File: config.mk
export PLATFORM = asap7
export DESIGN_NAME = hartslag_meter_flat
export DESIGN_NICKNAME = d
export VERILOG_FILES = /design/src/rtl/hartslag_meter_if.sv /design/src/rtl/hartslag_meter.sv /design/src/flat_wrapper.sv
export SDC_FILE = /design/constraint.sdc
export NUM_CORES = 1
export LEC_CHECK = 0
export BUFFER_PORTS_ARGS = -buffer_cell BUFx3_ASAP7_75t_R
export CAP_MARGIN = 20
export CORE_UTILIZATION = 41
export CORNER = BC
export CTS_BUF_LIST = BUFx16f_ASAP7_75t_R
export DETAILED_ROUTE_END_ITERATION = 12
export PLACE_DENSITY = 0.59
export SYNTH_ARGS = -nofsm -noshare
export SYNTH_HDL_FRONTEND = slang
export SYNTH_SLANG_ARGS = --single-unit
File: constraint.sdc
# times in ps, capacitances in fF
create_clock -name clk -period 400 [get_ports clk]
set_input_delay 20 -clock clk [delete_from_list [all_inputs] [get_ports clk]]
set_output_delay 20 -clock clk [all_outputs]
set_load 1 [all_outputs]
File: src/rtl/hartslag_meter_if.sv
// rtl/hartslag_meter_if.sv - heart-rate result bus between the meter and stress detection
interface hartslag_meter_if;
    logic [7:0] hartData;
    logic       hartValid;
    logic       beatTick;
    logic       hartErr;

    modport master (output hartData, output hartValid, output beatTick, output hartErr);
    modport slave  (input  hartData, input  hartValid, input  beatTick, input  hartErr);
endinterface

File: src/rtl/hartslag_meter.sv
// rtl/hartslag_meter.sv - heartbeat period meter, 60000/interval_ms bpm via restoring divider
module hartslag_meter #(
    parameter int CLK_DIV         = 50000,
    parameter int MIN_INTERVAL_MS = 250,
    parameter int TIMEOUT_MS      = 3000
) (
    input  logic             clk,
    input  logic             extReset,
    input  logic             hartslagIngang,
    hartslag_meter_if.master hartBus
);
    localparam int PRE_W = (CLK_DIV > 1) ? $clog2(CLK_DIV) : 1;

    typedef enum logic [1:0] {IDLE, MEAS, DIV} stateType;

    stateType    state;
    logic        syncA, syncB, syncPrev;
    logic [PRE_W-1:0] preCnt;
    logic [11:0] msCnt;
    logic [11:0] interval;
    logic [11:0] divRem;
    logic [15:0] divQuo;
    logic [4:0]  divCnt;
    logic [7:0]  dataReg;
    logic        validReg, beatReg, errReg;

    logic        rise, msTick, edgeOk, timedOut, accept, divGe;
    logic [12:0] elapsed, divTrial, divDiff;

    assign rise     = syncB & ~syncPrev;
    assign msTick   = (preCnt == PRE_W'(CLK_DIV - 1));
    // Count the tick landing on this very edge, so an edge N*CLK_DIV cycles
    // after the reference measures exactly N ms.
    assign elapsed  = {1'b0, msCnt} + {12'd0, msTick};
    assign edgeOk   = rise && (elapsed >= 13'(MIN_INTERVAL_MS));
    assign timedOut = (msCnt >= 12'(TIMEOUT_MS));
    assign accept   = ((state == IDLE) && rise) || ((state == MEAS) && edgeOk);

    // Partial remainder is always below 2*interval, so bit 12 of the
    // difference is exactly the borrow of the trial subtraction.
    assign divTrial = {divRem, divQuo[15]};
    assign divDiff  = divTrial - {1'b0, interval};
    assign divGe    = ~divDiff[12];

    always_ff @(posedge clk) begin
        if (extReset) begin
            state    <= IDLE;
            syncA    <= 1'b0;
            syncB    <= 1'b0;
            syncPrev <= 1'b0;
            preCnt   <= '0;
            msCnt    <= '0;
            interval <= '0;
            divRem   <= '0;
            divQuo   <= '0;
            divCnt   <= '0;
            dataReg  <= '0;
            validReg <= 1'b0;
            beatReg  <= 1'b0;
            errReg   <= 1'b0;
        end else begin
            syncA    <= hartslagIngang;
            syncB    <= syncA;
            syncPrev <= syncB;
            beatReg  <= 1'b0;
            validReg <= 1'b0;

            if (accept || msTick) begin
                preCnt <= '0;
            end else begin
                preCnt <= preCnt + 1'b1;
            end

            if (accept) begin
                msCnt <= '0;
            end else if (msTick && (state != IDLE)) begin
                msCnt <= msCnt + 1'b1;
            end

            case (state)
                IDLE: begin
                    if (rise) begin
                        beatReg <= 1'b1;
                        state   <= MEAS;
                    end
                end
                MEAS: begin
                    if (edgeOk) begin
                        beatReg  <= 1'b1;
                        interval <= elapsed[12] ? 12'hFFF : elapsed[11:0];
                        divRem   <= '0;
                        divQuo   <= 16'd60000;
                        divCnt   <= '0;
                        state    <= DIV;
                    end else if (timedOut) begin
                        errReg  <= 1'b1;
                        dataReg <= '0;
                        state   <= IDLE;
                    end
                end
                DIV: begin
                    if (divCnt == 5'd16) begin
                        dataReg  <= (divQuo > 16'd255) ? 8'hFF : divQuo[7:0];
                        validReg <= 1'b1;
                        errReg   <= 1'b0;
                        state    <= MEAS;
                    end else begin
                        divRem <= divGe ? divDiff[11:0] : divTrial[11:0];
                        divQuo <= {divQuo[14:0], divGe};
                        divCnt <= divCnt + 1'b1;
                    end
                end
                default: state <= IDLE;
            endcase
        end
    end

    assign hartBus.hartData  = dataReg;
    assign hartBus.hartValid = validReg;
    assign hartBus.beatTick  = beatReg;
    assign hartBus.hartErr   = errReg;
endmodule

File: src/flat_wrapper.sv
// flat-port wrapper written by rule: the top's interface ports become plain ports
module hartslag_meter_flat 
#(
    parameter int CLK_DIV         = 50000,
    parameter int MIN_INTERVAL_MS = 250,
    parameter int TIMEOUT_MS      = 3000
)
  (clk, extReset, hartslagIngang, hartBus_hartData, hartBus_hartValid, hartBus_beatTick, hartBus_hartErr);
  hartslag_meter_if hartBus_i ();
  input  logic clk;
  input  logic extReset;
  input  logic hartslagIngang;
  output wire logic [$bits(hartBus_i.hartData)-1:0] hartBus_hartData;
  output wire logic [$bits(hartBus_i.hartValid)-1:0] hartBus_hartValid;
  output wire logic [$bits(hartBus_i.beatTick)-1:0] hartBus_beatTick;
  output wire logic [$bits(hartBus_i.hartErr)-1:0] hartBus_hartErr;
  assign hartBus_hartData = hartBus_i.hartData;
  assign hartBus_hartValid = hartBus_i.hartValid;
  assign hartBus_beatTick = hartBus_i.beatTick;
  assign hartBus_hartErr = hartBus_i.hartErr;
  hartslag_meter #(.CLK_DIV(CLK_DIV), .MIN_INTERVAL_MS(MIN_INTERVAL_MS), .TIMEOUT_MS(TIMEOUT_MS)) u_core (.clk(clk), .extReset(extReset), .hartslagIngang(hartslagIngang), .hartBus(hartBus_i));
endmodule
# --- Word-level counts from Yosys, hierarchy flattened ---
# Index checks and enable logic that the tools add are counted.
word_totals:
  ramBits: 0
  output_inout_bits: 11
  register_bits: 89
  word_cells: 82
  n_memories: 0
  mem_bits_ro: 0
  inputBits: 3
  latchBits: 0
classes:
  muxes: 29
  order_cmp: 3
  reduce_logical: 16
  mul: 0
  n_div: 0
  n_eq_ne: 11
  bitwise_logic: 4
  addsub: 5
  n_shift: 0
ops:
  columns: ["operator", "n"]
  rows:
  - ["12-bit 2-to-1 mux", 4]
  - ["16-bit 2-to-1 mux", 2]
  - ["8-bit 2-to-1 mux", 4]
  - ["16-bit one-hot mux with 2 select lines", 1]
  - ["12-bit one-hot mux with 2 select lines", 1]
  - ["16-bit by 1-bit adder with 16-bit output (second input constant)", 1]
  - ["16-bit == test (second input constant)", 1]
  - ["16-bit by 8-bit > comparator with 1-bit output (second input constant)", 1]
  - ["8-bit one-hot mux with 2 select lines", 1]
  - ["12-bit by 1-bit adder with 13-bit output", 1]
  - ["13-bit by 8-bit greater-or-equal comparator with 1-bit output (second input constant)", 1]
  - ["13-bit by 12-bit subtractor with 13-bit output", 1]
  - ["12-bit by 1-bit adder with 12-bit output (second input constant)", 1]
  - ["12-bit greater-or-equal comparator (second input constant)", 1]
  - ["5-bit 2-to-1 mux", 2]
  - ["5-bit one-hot mux with 2 select lines", 1]
  - ["2-bit 2-to-1 mux", 4]
  - ["2-bit by 1-bit inequality test with 1-bit output (second input constant)", 4]
  - ["1-bit 2-to-1 mux", 6]
  - ["2-bit one-hot mux with 3 select lines", 1]
  - ["3-bit AND reduction", 2]
  - ["2-bit OR reduction", 3]
  - ["5-bit by 1-bit adder with 5-bit output (second input constant)", 1]
  - ["5-bit == test (second input constant)", 1]
  - ["13 further kinds", 22]

# --- Longest topological paths before layout ---
# Gate-level depths: netlist (run 1).
depth:
  ltp_word: 8
  mapped_depth: 15

# --- Least setup slack after synthesis (run 1) ---
# No wires, ideal clock.
synth_path:
  path_type: "register to register"
  startpoint: "register u_core.divRem[0]"
  endpoint: "register u_core.divRem[4]"
  period_less_slack_ps: 339.5
  setup_slack_ps: 60.5
  path_stages_with_launch: 14
  t_required_ps: 384.6
  arrival_time_ps: 324.1
  setup_time_ps: 15.4
  cell_sequence: "DFFHQNx1 -> INVx1 -> FAx1 -> INVx1 -> FAx1 -> FAx1 -> AO21x1 -> AO221x1 -> AO221x1 -> AND3x1 -> AOI211x1 -> BUFx2 -> AND5x1 -> AO221x1"
synth_between:
  elab_chain_cells: 4
synth_lines:
  columns: ["item", "line_no", "rtl"]
  rows:
  - ["from (decl)", "hartslag_meter.sv:21", "logic [11:0] divRem;"]
  - ["from (signal assigned)", "hartslag_meter.sv:108", "divRem <= divGe ? divDiff[11:0] : divTrial[11:0];"]
  - ["13-bit by 12-bit subtractor with 13-bit output", "hartslag_meter.sv:42", "assign divDiff = divTrial - {1'b0, interval};"]
  - ["12-bit 2-to-1 mux", "hartslag_meter.sv:108", null]
  - ["12-bit 2-to-1 mux", "hartslag_meter.sv:102", "if (divCnt == 5'd16) begin"]
  - ["12-bit one-hot mux with 2 select lines", "hartslag_meter.sv:80", "case (state)"]
# No other way between the ends. The select of a mux whose other input is x is not followed.
# A chain may end at the register's enable or synchronous reset.

# --- Final worst setup path (run 1) ---
layout_path:
  startpoint: "register u_core.interval[0]"
  endpoint: "register u_core.divQuo[0]"
layout_between:
  elab_chain_cells: 4
layout_lines:
  columns: ["item", "line_no", "rtl"]
  rows:
  - ["from (decl)", "hartslag_meter.sv:20", "logic [11:0] interval;"]
  - ["from (signal assigned)", "hartslag_meter.sv:90", "interval <= elapsed[12] ? 12'hFFF : elapsed[11:0];"]
  - ["13-bit by 12-bit subtractor with 13-bit output", "hartslag_meter.sv:42", null]
  - ["1-bit inverter", "hartslag_meter.sv:43", "assign divGe = ~divDiff[12];"]
  - ["16-bit 2-to-1 mux", "hartslag_meter.sv:102", null]
  - ["16-bit one-hot mux with 2 select lines", "hartslag_meter.sv:80", null]
  - ["to (signal assigned)", "hartslag_meter.sv:109", "divQuo <= {divQuo[14:0], divGe};"]
  - ["to (decl)", "hartslag_meter.sv:22", "logic [15:0] divQuo;"]
# No other way between the ends. The select of a mux whose other input is x is not followed.

==> out/qor.txt, run 1 <==
Status = completed
Clk sinks = 89
Core Area = 191 um2
I/O pins = 14
Area growth syn-to-layout = 6.58%
Yosys warning count = 1
Num CTS Buffers = 9
Synthesized flop and latch total = 89
Synth Area per Inst = 0.134 um2
CP Buf/Inv Count = 3
Hold Violations, Final = 0
Worst-Margin Slew = 129 ps
Largest net degree at the start of global routing = 41
Crit Path Max Fanout = 11
Worst hold path class = in2reg
P_leak = 55.6 nW
Die ar. = 254 um2
Kind of critical path = reg2reg
Dominant cells by area after synthesis = DFFHQNx1, OR3x1, AND2x2, AOI221x1, XNOR2x2
Cell Area, Placed = 81.5 um2
Clk_skew = 3.99 ps
Finished Layout Cells = 696
Area share of the largest cell type after synthesis = 32.5%
Count of cell types in the netlist = 39
Number of global-route vias before repair = 5067
Reg clk slew, reported paths = 9 ps
Unrepaired setup endpoints after global routing = no
Worst hold endpoint = u_core.syncA$_SDFF_PP0_
Clock buffer depth = 2
Power Density = 8690 mW/mm2
VDD IR max = 3.09 mV
Die Width = 15.9 um
Most Frequent Cell on Critical Path = FAx1
DRC errors left = 0
Final setup violation count = 0
MaxCap Viol Count = 0
Final instance area = 85.0 um2
Critical Path RT = 433 ps
Sequential area share after synthesis = 32.5%
Dpl hpwl = 1040 um
Hold path depth = 3
First DRT Iteration DRCs = 117
Starting density of the core = 41.7%
Port buffer count = 13
Critical path cell sequence = INVx1 > NAND2x1 > FAx1 > INVx1 > FAx1 > FAx1 > AO21x1 > AO221x1 > AO221x1 > AND3x1 > AOI211x1 > BUFx3 > OA211x2 > AO32x1
Vias per cell = 7.65
Fin. max-slew vios = 0
Minimum clock period = 361 ps
Worst reg-to-reg path cell count = 14
CP peak stage delay = 39 ps
FP Rows = 51
Largest area contributor in the netlist = DFFHQNx1
Post-Synthesis Cell Area = 79.8 um2
Cell with the most instances after synthesis = DFFHQNx1
Placed cells = 680
H-tree depth = 3
CTS tree = built
First-pass GRT wire length = 2420 um
Crit end category = flop
Total gr overflow = 0
Fin nets = 597
Routed Antenna Nets = 0
Syn Inst Count = 597
Reg-to-reg endpoint = u_core.divQuo[0]$_SDFFE_PP0P_
Clk root buf = BUFx16f
Synth top cells by count = DFFHQNx1, INVx1, OR3x1, AND2x2, AND3x1
Mapped Nets = 604
Worst R2R Setup Slack = 39 ps
Share of layout cells above drive strength 1 = 28.5%
Post-synthesis async set-or-reset flop share = 0%
CP Data Arrival Time = 394 ps
Slew headroom = 59.7%
Delay-heaviest family, CP = compound AO/OA/AOI/OAI gates
Final period utilization = 90.2%
Drt first pass iters = 3
Post-CTS setup buffers = 0
Average routed wire per standard cell = 2.10 um
Reg-to-Reg Start = u_core.interval[0]$_SDFFE_PP0P_
Die height = 15.9 um
Worst Hold Slack = 5.76 ps
DRT Wirelength = 1470 um
CP max stage cell = DFFHQNx1
Detailed-route via count = 5327
Setup TNS = 0 ps
Total power = 0.739 mW
Final GP Congestion = 0.562
Worst skew pair latency = 39 ps
Most common flop cell mapped by yosys = DFFHQNx1
Fmax = 2770 MHz
Startpoint Class = flop
Number of antenna cells inserted = 0
Global Route Usage Sum = 7.34%
Worst min-delay path startpoint = hartslagIngang
-- metal layers --
metal	GRT usage, %	routed length [um]
M7	0	0
M6	0	0
M5	1.20	16
M4	1.97	85
M3	15.5	767
M2	16.8	596
-- how the worst max path moves through the flow --
stage	start	to	slack, ps	cells past startpoint
2_1_floorplan	u_core.divRem[0]$_SDFFE_PP0P_	u_core.divRem[4]$_SDFFE_PP0P_	61	13
3_3_place_gp	u_core.interval[0]$_SDFFE_PP0P_	u_core.divQuo[0]$_SDFFE_PP0P_	45	14
3_5_place_dp	u_core.interval[0]$_SDFFE_PP0P_	u_core.divQuo[0]$_SDFFE_PP0P_	40	14
4_1_cts	u_core.interval[0]$_SDFFE_PP0P_	u_core.divQuo[0]$_SDFFE_PP0P_	42	14
5_1_grt	u_core.interval[0]$_SDFFE_PP0P_	u_core.divQuo[0]$_SDFFE_PP0P_	27	14
6_report	u_core.interval[0]$_SDFFE_PP0P_	u_core.divQuo[0]$_SDFFE_PP0P_	39	14
-- power breakdown --
| part | total (mW) | switching, mW | internal (mW) |
|---|---|---|---|
| Sequential | 0.345 | 0.00380 | 0.341 |
| Combinational | 0.0249 | 0.0163 | 0.00858 |
| Clock | 0.369 | 0.139 | 0.230 |
| Total | 0.739 | 0.159 | 0.580 |
-- worst min-delay path: cells and delay by family --
kind                   cells  cell delay [ps]
buffers and inverters      2               22
AND/OR/NAND/NOR            1               12
-- kinds of logic (layout without fill, tap and decap cells) --
family | Yosys count | count (layout) | synth area share, %
flip-flops | 89 | 89 | 32.5
buffers and inverters | 94 | 91 | 6.80
XOR/XNOR | 33 | 33 | 6.63
adder cells (fa/ha/maj) | 8 | 8 | 1.68
AO/OA/AOI/OAI | 131 | 131 | 23.4
AND/OR/NAND/NOR | 242 | 242 | 28.9
-- sequential cells by signal (all words and copies together), names as in the netlist --
name and flops:
u_core.divCnt 5, u_core.divQuo 16, u_core.divRem 12, u_core.hartBus.beatTick 1, u_core.hartBus.hartData 8, u_core.hartBus.hartErr 1, u_core.hartBus.hartValid 1, u_core.interval 12
u_core.msCnt 12, u_core.preCnt 16, u_core.state 2, u_core.syncA 1, u_core.syncB 1, u_core.syncPrev 1
-- cell usage in the layout (no fill, tap or decap), types with 2 or more instances in the layout --
cell and instances:
INVx1 58, AO221x1 11, BUFx3 20, AND4x1 15
BUFx16f 10, OA21x2 12, AOI211x1 10, AND5x1 5
AND2x2 42, XNOR2x2 21, NAND2x1 28, AO22x1 2
AOI21x1 15, AND3x4 6, DFFHQNx1 89, OR3x1 46
XOR2x2 12, AOI221x1 18, AO32x1 6, OA211x2 13
AO21x1 17, OAI21x1 10, MAJx2 4, FAx1 4
AND3x1 37, OR2x2 10, NOR2x1 14, AO31x2 13
OR4x1 27, OR5x1 9
-- stage by stage --
step                setup WS [ps]  util [%]
floorplan                    60.5         -
global placement             44.8      42.6
detailed placement           40.0      42.6
CTS                          42.3      44.5
global route                 27.0      44.5
finish                       39.2      44.5
-- final cells by class --
class / count / area, um2
clock inverter: 5 / 0.262
timing repair buffer: 21 / 1.82
sequential: 89 / 26.0
tap: 102 / 2.97
multi-input combinational: 414 / 48.4
clock buffer: 10 / 3.21
fill: 938 / 106
inverter: 55 / 2.41
-- what timing repair did --
| action | in CTS | in global routing |
|---|---|---|
| hold buffers | 1 | 0 |
| gates resized for setup | 0 | 0 |
| endpoints found under the hold margin | 1 | 0 |
(Power assumes the default switching activity.)
==> run 2: changes to the inputs <==
--- a/config.mk
+++ b/config.mk
@@ -11,7 +11,6 @@
 export CORNER = BC
 export CTS_BUF_LIST = BUFx16f_ASAP7_75t_R
 export DETAILED_ROUTE_END_ITERATION = 12
-export PLACE_DENSITY = 0.59
 export SYNTH_ARGS = -nofsm -noshare
 export SYNTH_HDL_FRONTEND = slang
 export SYNTH_SLANG_ARGS = --single-unit
==> run 2 against run 1 <==
  * Total power increased by 2.1%
  * Non-clock buffer count grew 1
  * Clock-buffer cell count stayed put
  * Register-to-register slack improved by 4 ps
  * Critical path depth unchanged
  * Clock skew rose by 0.41 ps
  * First-iteration DRC count rose by 18%
  * Fmax up 1.2%
  * Sequential power about the same
  * Die area unchanged
  * Final cell count is 0.29% higher
  * Clock power rose by 4%
  * Critical path type unchanged
  * Critical endpoint unchanged
  * Largest cell class unchanged
==> out/qor.txt, run 2 (synthesized netlist as in run 1, its figures left out) <==
Die Width = 15.9 um (unchanged)
Global Route Usage Sum = 7.27% (-0.062 points)
Fin nets = 598 (+0.17%)
CP max stage cell = DFFHQNx1
Reg-to-Reg Start = u_core.interval[0]$_SDFFE_PP0P_
Number of global-route vias before repair = 5052 (-0.30%)
I/O pins = 14 (unchanged)
Number of antenna cells inserted = 0 (unchanged)
Sequential share of power = 45.6% (-1.1 points)
Fmax = 2800 MHz (+1.2%)
Reg-to-reg endpoint = u_core.divQuo[0]$_SDFFE_PP0P_
Worst min-delay path startpoint = hartslagIngang
Port buffer count = 13 (unchanged)
First DRT Iteration DRCs = 138 (+18%)
Worst hold path class = in2reg
Critical path cell sequence = INVx1 > NAND2x1 > FAx1 > INVx1 > FAx1 > FAx1 > AO21x1 > AO221x1 > AO221x1 > AND3x1 > AOI211x1 > BUFx3 > OA211x2 > AO32x1
CP Data Arrival Time = 392 ps (-2 ps)
Most Frequent Cell on Critical Path = FAx1
Clk_skew = 4.40 ps (+0.407 ps)
Post-CTS setup buffers = 0 (unchanged)
DRC errors left = 0 (unchanged)
Combinational fraction of design power = 3.4% (about the same)
Power Density = 8820 mW/mm2 (+1.5%)
Status = completed
Finished Layout Cells = 698 (+0.29%)
Hold Violations, Final = 0 (unchanged)
Drt first pass iters = 4 (+1)
Dpl hpwl = 1040 um (+0.20%)
CP peak stage delay = 39 ps (about the same)
Critical Path RT = 435 ps (+2 ps)
Average routed wire per standard cell = 2.08 um (-1.2%)
Detailed-route via count = 5333 (+0.11%)
Largest net degree at the start of global routing = 40 (-2.4%)
Starting density of the core = 41.7% (unchanged)
Switching Share = 22.6% (+1.1 points)
Final WS setup = 43.3 ps (+4.12 ps)
CTS tree = built
Clock power share = 51.0% (+1.1 points)
P_leak = 55.8 nW (+0.46%)
Worst R2R Setup Slack = 43 ps (+4 ps)
Minimum clock period = 357 ps (-4.12 ps)
First-pass GRT wire length = 2410 um (-0.25%)
DRT Wirelength = 1450 um (-0.96%)
Fin. max-slew vios = 0 (unchanged)
Die ar. = 254 um2 (unchanged)
Core Area = 191 um2 (unchanged)
Crit path depth = 14 (unchanged)
Delay-heaviest family, CP = compound AO/OA/AOI/OAI gates
Vias per cell = 7.64 (-0.17%)
Startpoint Class = flop
Final setup violation count = 0 (unchanged)
Placed cells = 681 (+0.15%)
Unrepaired setup endpoints after global routing = no
Final GP Congestion = 0.556 (-0.96%)
Reg clk slew, reported paths = 9 ps (about the same)
Die height = 15.9 um (unchanged)
CP Buf/Inv Count = 3 (unchanged)
Worst hold endpoint = u_core.syncA$_SDFF_PP0_
Commonest non-fill, non-tap cell in the layout = DFFHQNx1
Pre-CTS setup slack = 39.0 ps (-1.02 ps)
Setup TNS = 0 ps (unchanged)
WL M3 = 742 um (-3.3%)
VDD IR max = 4.50 mV (+46%)
Share of layout cells above drive strength 1 = 29.0% (+0.58 points)
Num CTS Buffers = 9 (unchanged)
Worst skew pair latency = 40 ps (about the same)
Worst-Margin Slew = 128 ps (-1.39 ps)
WL M4 = 90 um (+5.9%)
Wl on M2 = 595 um (-0.17%)
Clock buffer depth = 2 (unchanged)
Total gr overflow = 0 (unchanged)
Routed Antenna Nets = 0 (unchanged)
Final period utilization = 89.2% (-1.0 points)
Hold path depth = 3 (unchanged)
MaxCap Viol Count = 0 (unchanged)
Kind of critical path = reg2reg
P_sw = 0.171 mW (+7.3%)
H-tree depth = 3 (unchanged)
Slew headroom = 60.1% (+0.43 points)
Crit end category = flop
Area growth syn-to-layout = 7.20%
Biggest regs = u_core.divQuo (16), u_core.preCnt (16)
Clk root buf = BUFx16f
Internal = 0.584 mW (+0.68%)
Worst reg-to-reg path cell count = 14 (unchanged)
FP Rows = 51 (unchanged)
Clk sinks = 89 (unchanged)
Most frequent cells in the layout = DFFHQNx1, INVx1, OR3x1
Crit Path Max Fanout = 11 (unchanged)
[run 2: power by group through the flow]
stage	logic, mW	registers (mW)	clock network, mW
after floorplan	0.0260	0.352	0
after global placement	0.0250	0.354	0
after detailed placement	0.0253	0.354	0
after CTS	0.0255	0.345	0.387
after global routing	0.0268	0.344	0.397
final	0.0254	0.344	0.385
[run 2: per-stage QoR]
stage	power, mW	cell area (um2)	hold WS [ps]	utilization [%]
2_1_floorplan	0.378	79.8	22.2	-
3_5_place_dp	0.379	81.6	33.7	42.7
6_report	0.754	85.5	5.99	44.8
4_1_cts	0.758	85.5	3.86	44.8
5_1_grt	0.767	85.5	5.04	44.8
3_3_place_gp	0.379	81.6	33.7	42.7
[run 2: layout make-up]
class	instances	area [um2]
fill	955	106
multi-input combinational	414	48.4
sequential	89	26.0
clock buffer	10	3.21
tap	102	2.97
inverter	55	2.41
timing repair buffer	22	1.91
clock inverter	6	0.671
[run 2: worst max path at each step]
stage / from / to / slack, ps
2_1_floorplan: u_core.divRem[0]$_SDFFE_PP0P_ / u_core.divRem[4]$_SDFFE_PP0P_ / 61
3_3_place_gp: u_core.interval[0]$_SDFFE_PP0P_ / u_core.divQuo[0]$_SDFFE_PP0P_ / 45
5_1_grt: u_core.interval[0]$_SDFFE_PP0P_ / u_core.divQuo[0]$_SDFFE_PP0P_ / 31
6_report: u_core.interval[0]$_SDFFE_PP0P_ / u_core.divQuo[0]$_SDFFE_PP0P_ / 43
3_5_place_dp: u_core.interval[0]$_SDFFE_PP0P_ / u_core.divQuo[0]$_SDFFE_PP0P_ / 39
4_1_cts: u_core.interval[0]$_SDFFE_PP0P_ / u_core.divQuo[0]$_SDFFE_PP0P_ / 44
[run 2: worst reg2reg max path, stage by stage (launching register included)]
cell and delay (ps):
DFFHQNx1 39, INVx1 14, NAND2x1 16, FAx1 16, INVx1 14, FAx1 19, FAx1 25, AO21x1 18
AO221x1 25, AO221x1 32, AND3x1 38, AOI211x1 18, BUFx3 25, OA211x2 34, AO32x1 22
[run 2: timing repair]
item	in CTS	in global routing
hold buffers	1	0
setup endpoints to repair	0	0
endpoints found under the hold margin	1	0
gates resized for setup	0	0
[run 2: per-layer routing]
metal / vias up / global-route usage, % / share of wire, %
M1: 2145 / - / -
M2: 2960 / 16.6 / 41
M3: 205 / 15.3 / 51
M4: 23 / 1.94 / 6.2
M5: 0 / 1.33 / 1.6
M6: 0 / 0 / 0
M7: - / 0 / 0
==> run 3: changes to the inputs <==
--- a/config.mk
+++ b/config.mk
@@ -5,12 +5,14 @@
 export SDC_FILE = /design/constraint.sdc
 export NUM_CORES = 1
 export LEC_CHECK = 0
+export ABC_AREA = 1
 export BUFFER_PORTS_ARGS = -buffer_cell BUFx3_ASAP7_75t_R
 export CAP_MARGIN = 20
 export CORE_UTILIZATION = 41
 export CORNER = BC
 export CTS_BUF_LIST = BUFx16f_ASAP7_75t_R
 export DETAILED_ROUTE_END_ITERATION = 12
+export PLACE_DENSITY = 0.56
 export SYNTH_ARGS = -nofsm -noshare
 export SYNTH_HDL_FRONTEND = slang
 export SYNTH_SLANG_ARGS = --single-unit
==> run 3 against run 2 <==
  * Area after synthesis rose by 6.6%
  * Routed wire length fell by 7.6%
  * Critical path depth rose by 3
  * Total power rose by 1.5%
  * Sequential power barely moved
  * Worst hold slack got worse by 2.0 ps
  * Utilization fell by 0.23 points
  * First-iteration DRC count fell by 41%
  * Setup slack got worse by 2.0 ps
  * Largest power group unchanged
  * Highest routed layer unchanged
==> out/qor.txt, run 3 <==
Status = completed
Switching Share = 24.8% (+2.2 points)
Delay-heaviest family, CP = simple AND/OR/NAND/NOR gates
Unrepaired setup endpoints after global routing = no
Finished Core Util = 44.5% (-0.23 points)
P_sw = 0.190 mW (+11%)
Clk sinks = 89 (unchanged)
Setup TNS = 0 ps (unchanged)
Average routed wire per standard cell = 1.62 um (-22%)
Total gr overflow = 0 (unchanged)
Synth Area per Inst = 0.121 um2 (-9.7%)
CP Buf/Inv Count = 2 (-1)
H-tree depth = 3 (unchanged)
Area share of xor/xnor cells in the synthesized design = 7.16% (+0.53 points)
Area growth syn-to-layout = 7.59%
Worst skew pair latency = 39 ps (about the same)
Final setup violation count = 0 (unchanged)
MaxCap Viol Count = 0 (unchanged)
Reg-to-Reg Start = u_core.divQuo[15]$_SDFFE_PP0P_
Largest area contributor in the netlist = DFFHQNx1
I/O pins = 14 (unchanged)
Final period utilization = 89.7% (+0.50 points)
CP max stage cell = DFFHQNx1
Worst hold path class = in2reg
Clk_skew = 3.92 ps (-0.481 ps)
Power Density = 8370 mW/mm2 (-5.1%)
Die height = 16.4 um (+2.8%)
Number of antenna cells inserted = 0 (unchanged)
Crit end category = flop
Post-Synthesis Cell Area = 85.1 um2 (+6.6%)
Worst R2R Setup Slack = 41 ps (-2 ps)
Global Route Usage Sum = 6.52% (-0.75 points)
CP Data Arrival Time = 383 ps (-9 ps)
Post-CTS sizing = 0 (unchanged)
Startpoint Class = flop
Clk root buf = BUFx16f
Simple-Gate Fraction of Synth Area = 33.2% (+4.3 points)
Count of cell types in the netlist = 30 (-23%)
Clock power share = 49.9% (-1.1 points)
Commonest non-fill, non-tap cell in the layout = NOR2x1
Critical path cell sequence = NAND2x1 > FAx1 > INVx1 > FAx1 > FAx1 > OA21x2 > AO21x1 > NAND2x1 > AOI21x1 > NAND2x1 > NAND2x1 > NOR2x1 > NOR2x1 > BUFx6f > AOI21x1 > OAI21x1 > AOI21x1
First DRT Iteration DRCs = 82 (-41%)
Num CTS Buffers = 9 (unchanged)
Hold Violations, Final = 0 (unchanged)
DRT Wirelength = 1340 um (-7.6%)
Compound-Gate Fraction of Synth Area = 19.0% (-4.5 points)
Dominant cells by area after synthesis = DFFHQNx1, NOR2x1, NAND2x1, AOI21x1, OAI21x1
Combinational fraction of design power = 5.1% (+1.7 points)
Final WS setup = 41.3 ps (-2.01 ps)
Die Width = 16.4 um (+2.8%)
Hold path depth = 3 (unchanged)
Critical Path RT = 425 ps (-11 ps)
Share of layout cells above drive strength 1 = 18.9% (-10 points)
Fmax = 2790 MHz (-0.56%)
Drt first pass iters = 3 (-1)
Synth top cells by count = NOR2x1, INVx1, NAND2x1, DFFHQNx1, AOI21x1
Sequential area share after synthesis = 30.5% (-2.0 points)
Most Frequent Cell on Critical Path = NAND2x1
Number of global-route vias before repair = 4952 (-2.0%)
Die ar. = 269 um2 (+5.8%)
Kind of critical path = reg2reg
CTS tree = built
Sequential share of power = 45.1% (-0.5 points)
Yosys warning count = 1 (unchanged)
WL M3 = 686 um (-7.5%)
Reg-to-reg endpoint = u_core.divRem[6]$_SDFFE_PP0P_
Most frequent cells in the layout = NOR2x1, INVx1, NAND2x1
Post-CTS setup buffers = 0 (unchanged)
Final GP Congestion = 0.540 (-2.9%)
Largest net degree at the start of global routing = 41 (+2.5%)
Biggest regs = u_core.divQuo (16), u_core.preCnt (16)
FP Rows = 53 (+3.9%)
Crit Path Max Fanout = 13 (+2)
Worst-Margin Slew = 130 ps (+2.62 ps)
Wl on M2 = 575 um (-3.4%)
Fin. max-slew vios = 0 (unchanged)
Post-synthesis async set-or-reset flop share = 0% (unchanged)
Synthesized flop and latch total = 89 (unchanged)
Dpl hpwl = 1010 um (-3.0%)
Cell with the most instances after synthesis = NOR2x1
Worst min-delay path startpoint = hartslagIngang
DR top layer = M5
CP peak stage delay = 52 ps (+13 ps)
Vias per cell = 6.24 (-18%)
Mapped Nets = 712 (+18%)
P_leak = 58.1 nW (+4.1%)
Minimum clock period = 359 ps (+2.01 ps)
Reg clk slew, reported paths = 12 ps (+3 ps)
Detailed-route via count = 5146 (-3.5%)
Pre-CTS setup slack = 48.4 ps (+9.35 ps)
Internal = 0.576 mW (-1.3%)
Syn Inst Count = 705 (+18%)
Port buffer count = 13 (unchanged)
Area share of the largest cell type after synthesis = 30.5% (-2.0 points)
Slew headroom = 59.3% (-0.82 points)
Starting density of the core = 41.4% (-0.37 points)
Routed Antenna Nets = 0 (unchanged)
DRC errors left = 0 (unchanged)
VDD IR max = 2.91 mV (-35%)
First-pass GRT wire length = 2270 um (-5.6%)
Most common flop cell mapped by yosys = DFFHQNx1
Core Area = 206 um2 (+7.6%)
# hold bufs at CTS = 1 (unchanged)
Synthesized-area fraction occupied by adder cells = 1.27% (-0.41 points)
Fillcell total = 1038 (+8.7%)
Worst reg-to-reg path cell count = 17 (+3)
Largest family of logic cells by synthesized area = simple AND/OR/NAND/NOR gates
Clock buffer depth = 2 (unchanged)
Worst hold endpoint = u_core.syncA$_SDFF_PP0_
WL M4 = 51 um (-43%)
Fin nets = 721 (+21%)
[run 3: cell types whose count changed in the layout (fill, tap and decap cells not counted), moves of 15 or more]
cell	delta
NOR2x2	+17
AND2x2	-19
INVx1	+48
XOR2x2	+15
NOR2x1	+91
AND3x1	-15
OR3x1	-46
OR4x1	-25
AOI21x1	+39
NAND2x1	+67
AO21x1	+18
AOI221x1	-18
OAI21x1	+37
[run 3: how the worst max path moves through the flow]
stage / depth (start not counted) / start / endpoint
2_1_floorplan: 17 / u_core.divQuo[15]$_SDFFE_PP0P_ / u_core.divRem[11]$_SDFFE_PP0P_
3_3_place_gp: 14 / u_core.msCnt[0]$_SDFFE_PP0P_ / u_core.divRem[8]$_SDFFE_PP0P_
3_5_place_dp: 14 / u_core.msCnt[0]$_SDFFE_PP0P_ / u_core.divQuo[10]$_SDFFE_PP0P_
4_1_cts: 17 / u_core.divQuo[15]$_SDFFE_PP0P_ / u_core.divRem[11]$_SDFFE_PP0P_
5_1_grt: 17 / u_core.divQuo[15]$_SDFFE_PP0P_ / u_core.divRem[8]$_SDFFE_PP0P_
6_report: 17 / u_core.divQuo[15]$_SDFFE_PP0P_ / u_core.divRem[6]$_SDFFE_PP0P_
[run 3: worst min-delay path, delay by kind of cell]
kind          cells  cell delay [ps]
buf+inv           2               22
simple gates      1               12
[run 3: layout make-up]
cell class                 instances  area, um2  share of cell area (%)
multi-input combinational        483       51.6                    56.3
sequential                        89       26.0                    28.4
timing repair buffer              23       2.11                    2.31
clock buffer                       9       2.89                    3.15
inverter                         108       4.80                    5.24
clock inverter                     7       1.11                    1.21
tap                              106       3.09                    3.38
[run 3: kinds of logic after synthesis]
logic type | Yosys count
AO/OA/AOI/OAI | 147
XOR/XNOR | 38
adder cells (fa/ha/maj) | 6
buffers and inverters | 133
flip-flops | 89
AND/OR/NAND/NOR | 292
[run 3: power groups by stage]
stage               combinational, mW  sequential, mW  clock [mW]
floorplan                      0.0347           0.355           0
global placement               0.0387           0.355           0
detailed placement             0.0389           0.355           0
CTS                            0.0393           0.345       0.388
global route                   0.0408           0.345       0.397
finish                         0.0387           0.345       0.382
[run 3: stage by stage]
| stage | std cells | power [mW] | instance area [um2] | hold slack (ps) |
|---|---|---|---|---|
| after floorplan | 705 | 0.389 | 85.1 | 22.2 |
| after global placement | 808 | 0.394 | 87.5 | 33.6 |
| after detailed placement | 808 | 0.394 | 87.5 | 33.2 |
| after CTS | 825 | 0.773 | 91.5 | 2.82 |
| after global routing | 825 | 0.783 | 91.5 | 3.28 |
| final | 825 | 0.766 | 91.5 | 4.02 |
[run 3: routing by layer]
layer	up-vias	global-route usage [%]
M1	2209	-
M6	0	0
M5	0	1.75
M4	26	1.43
M2	2808	14.7
M3	103	13.7
M7	-	0
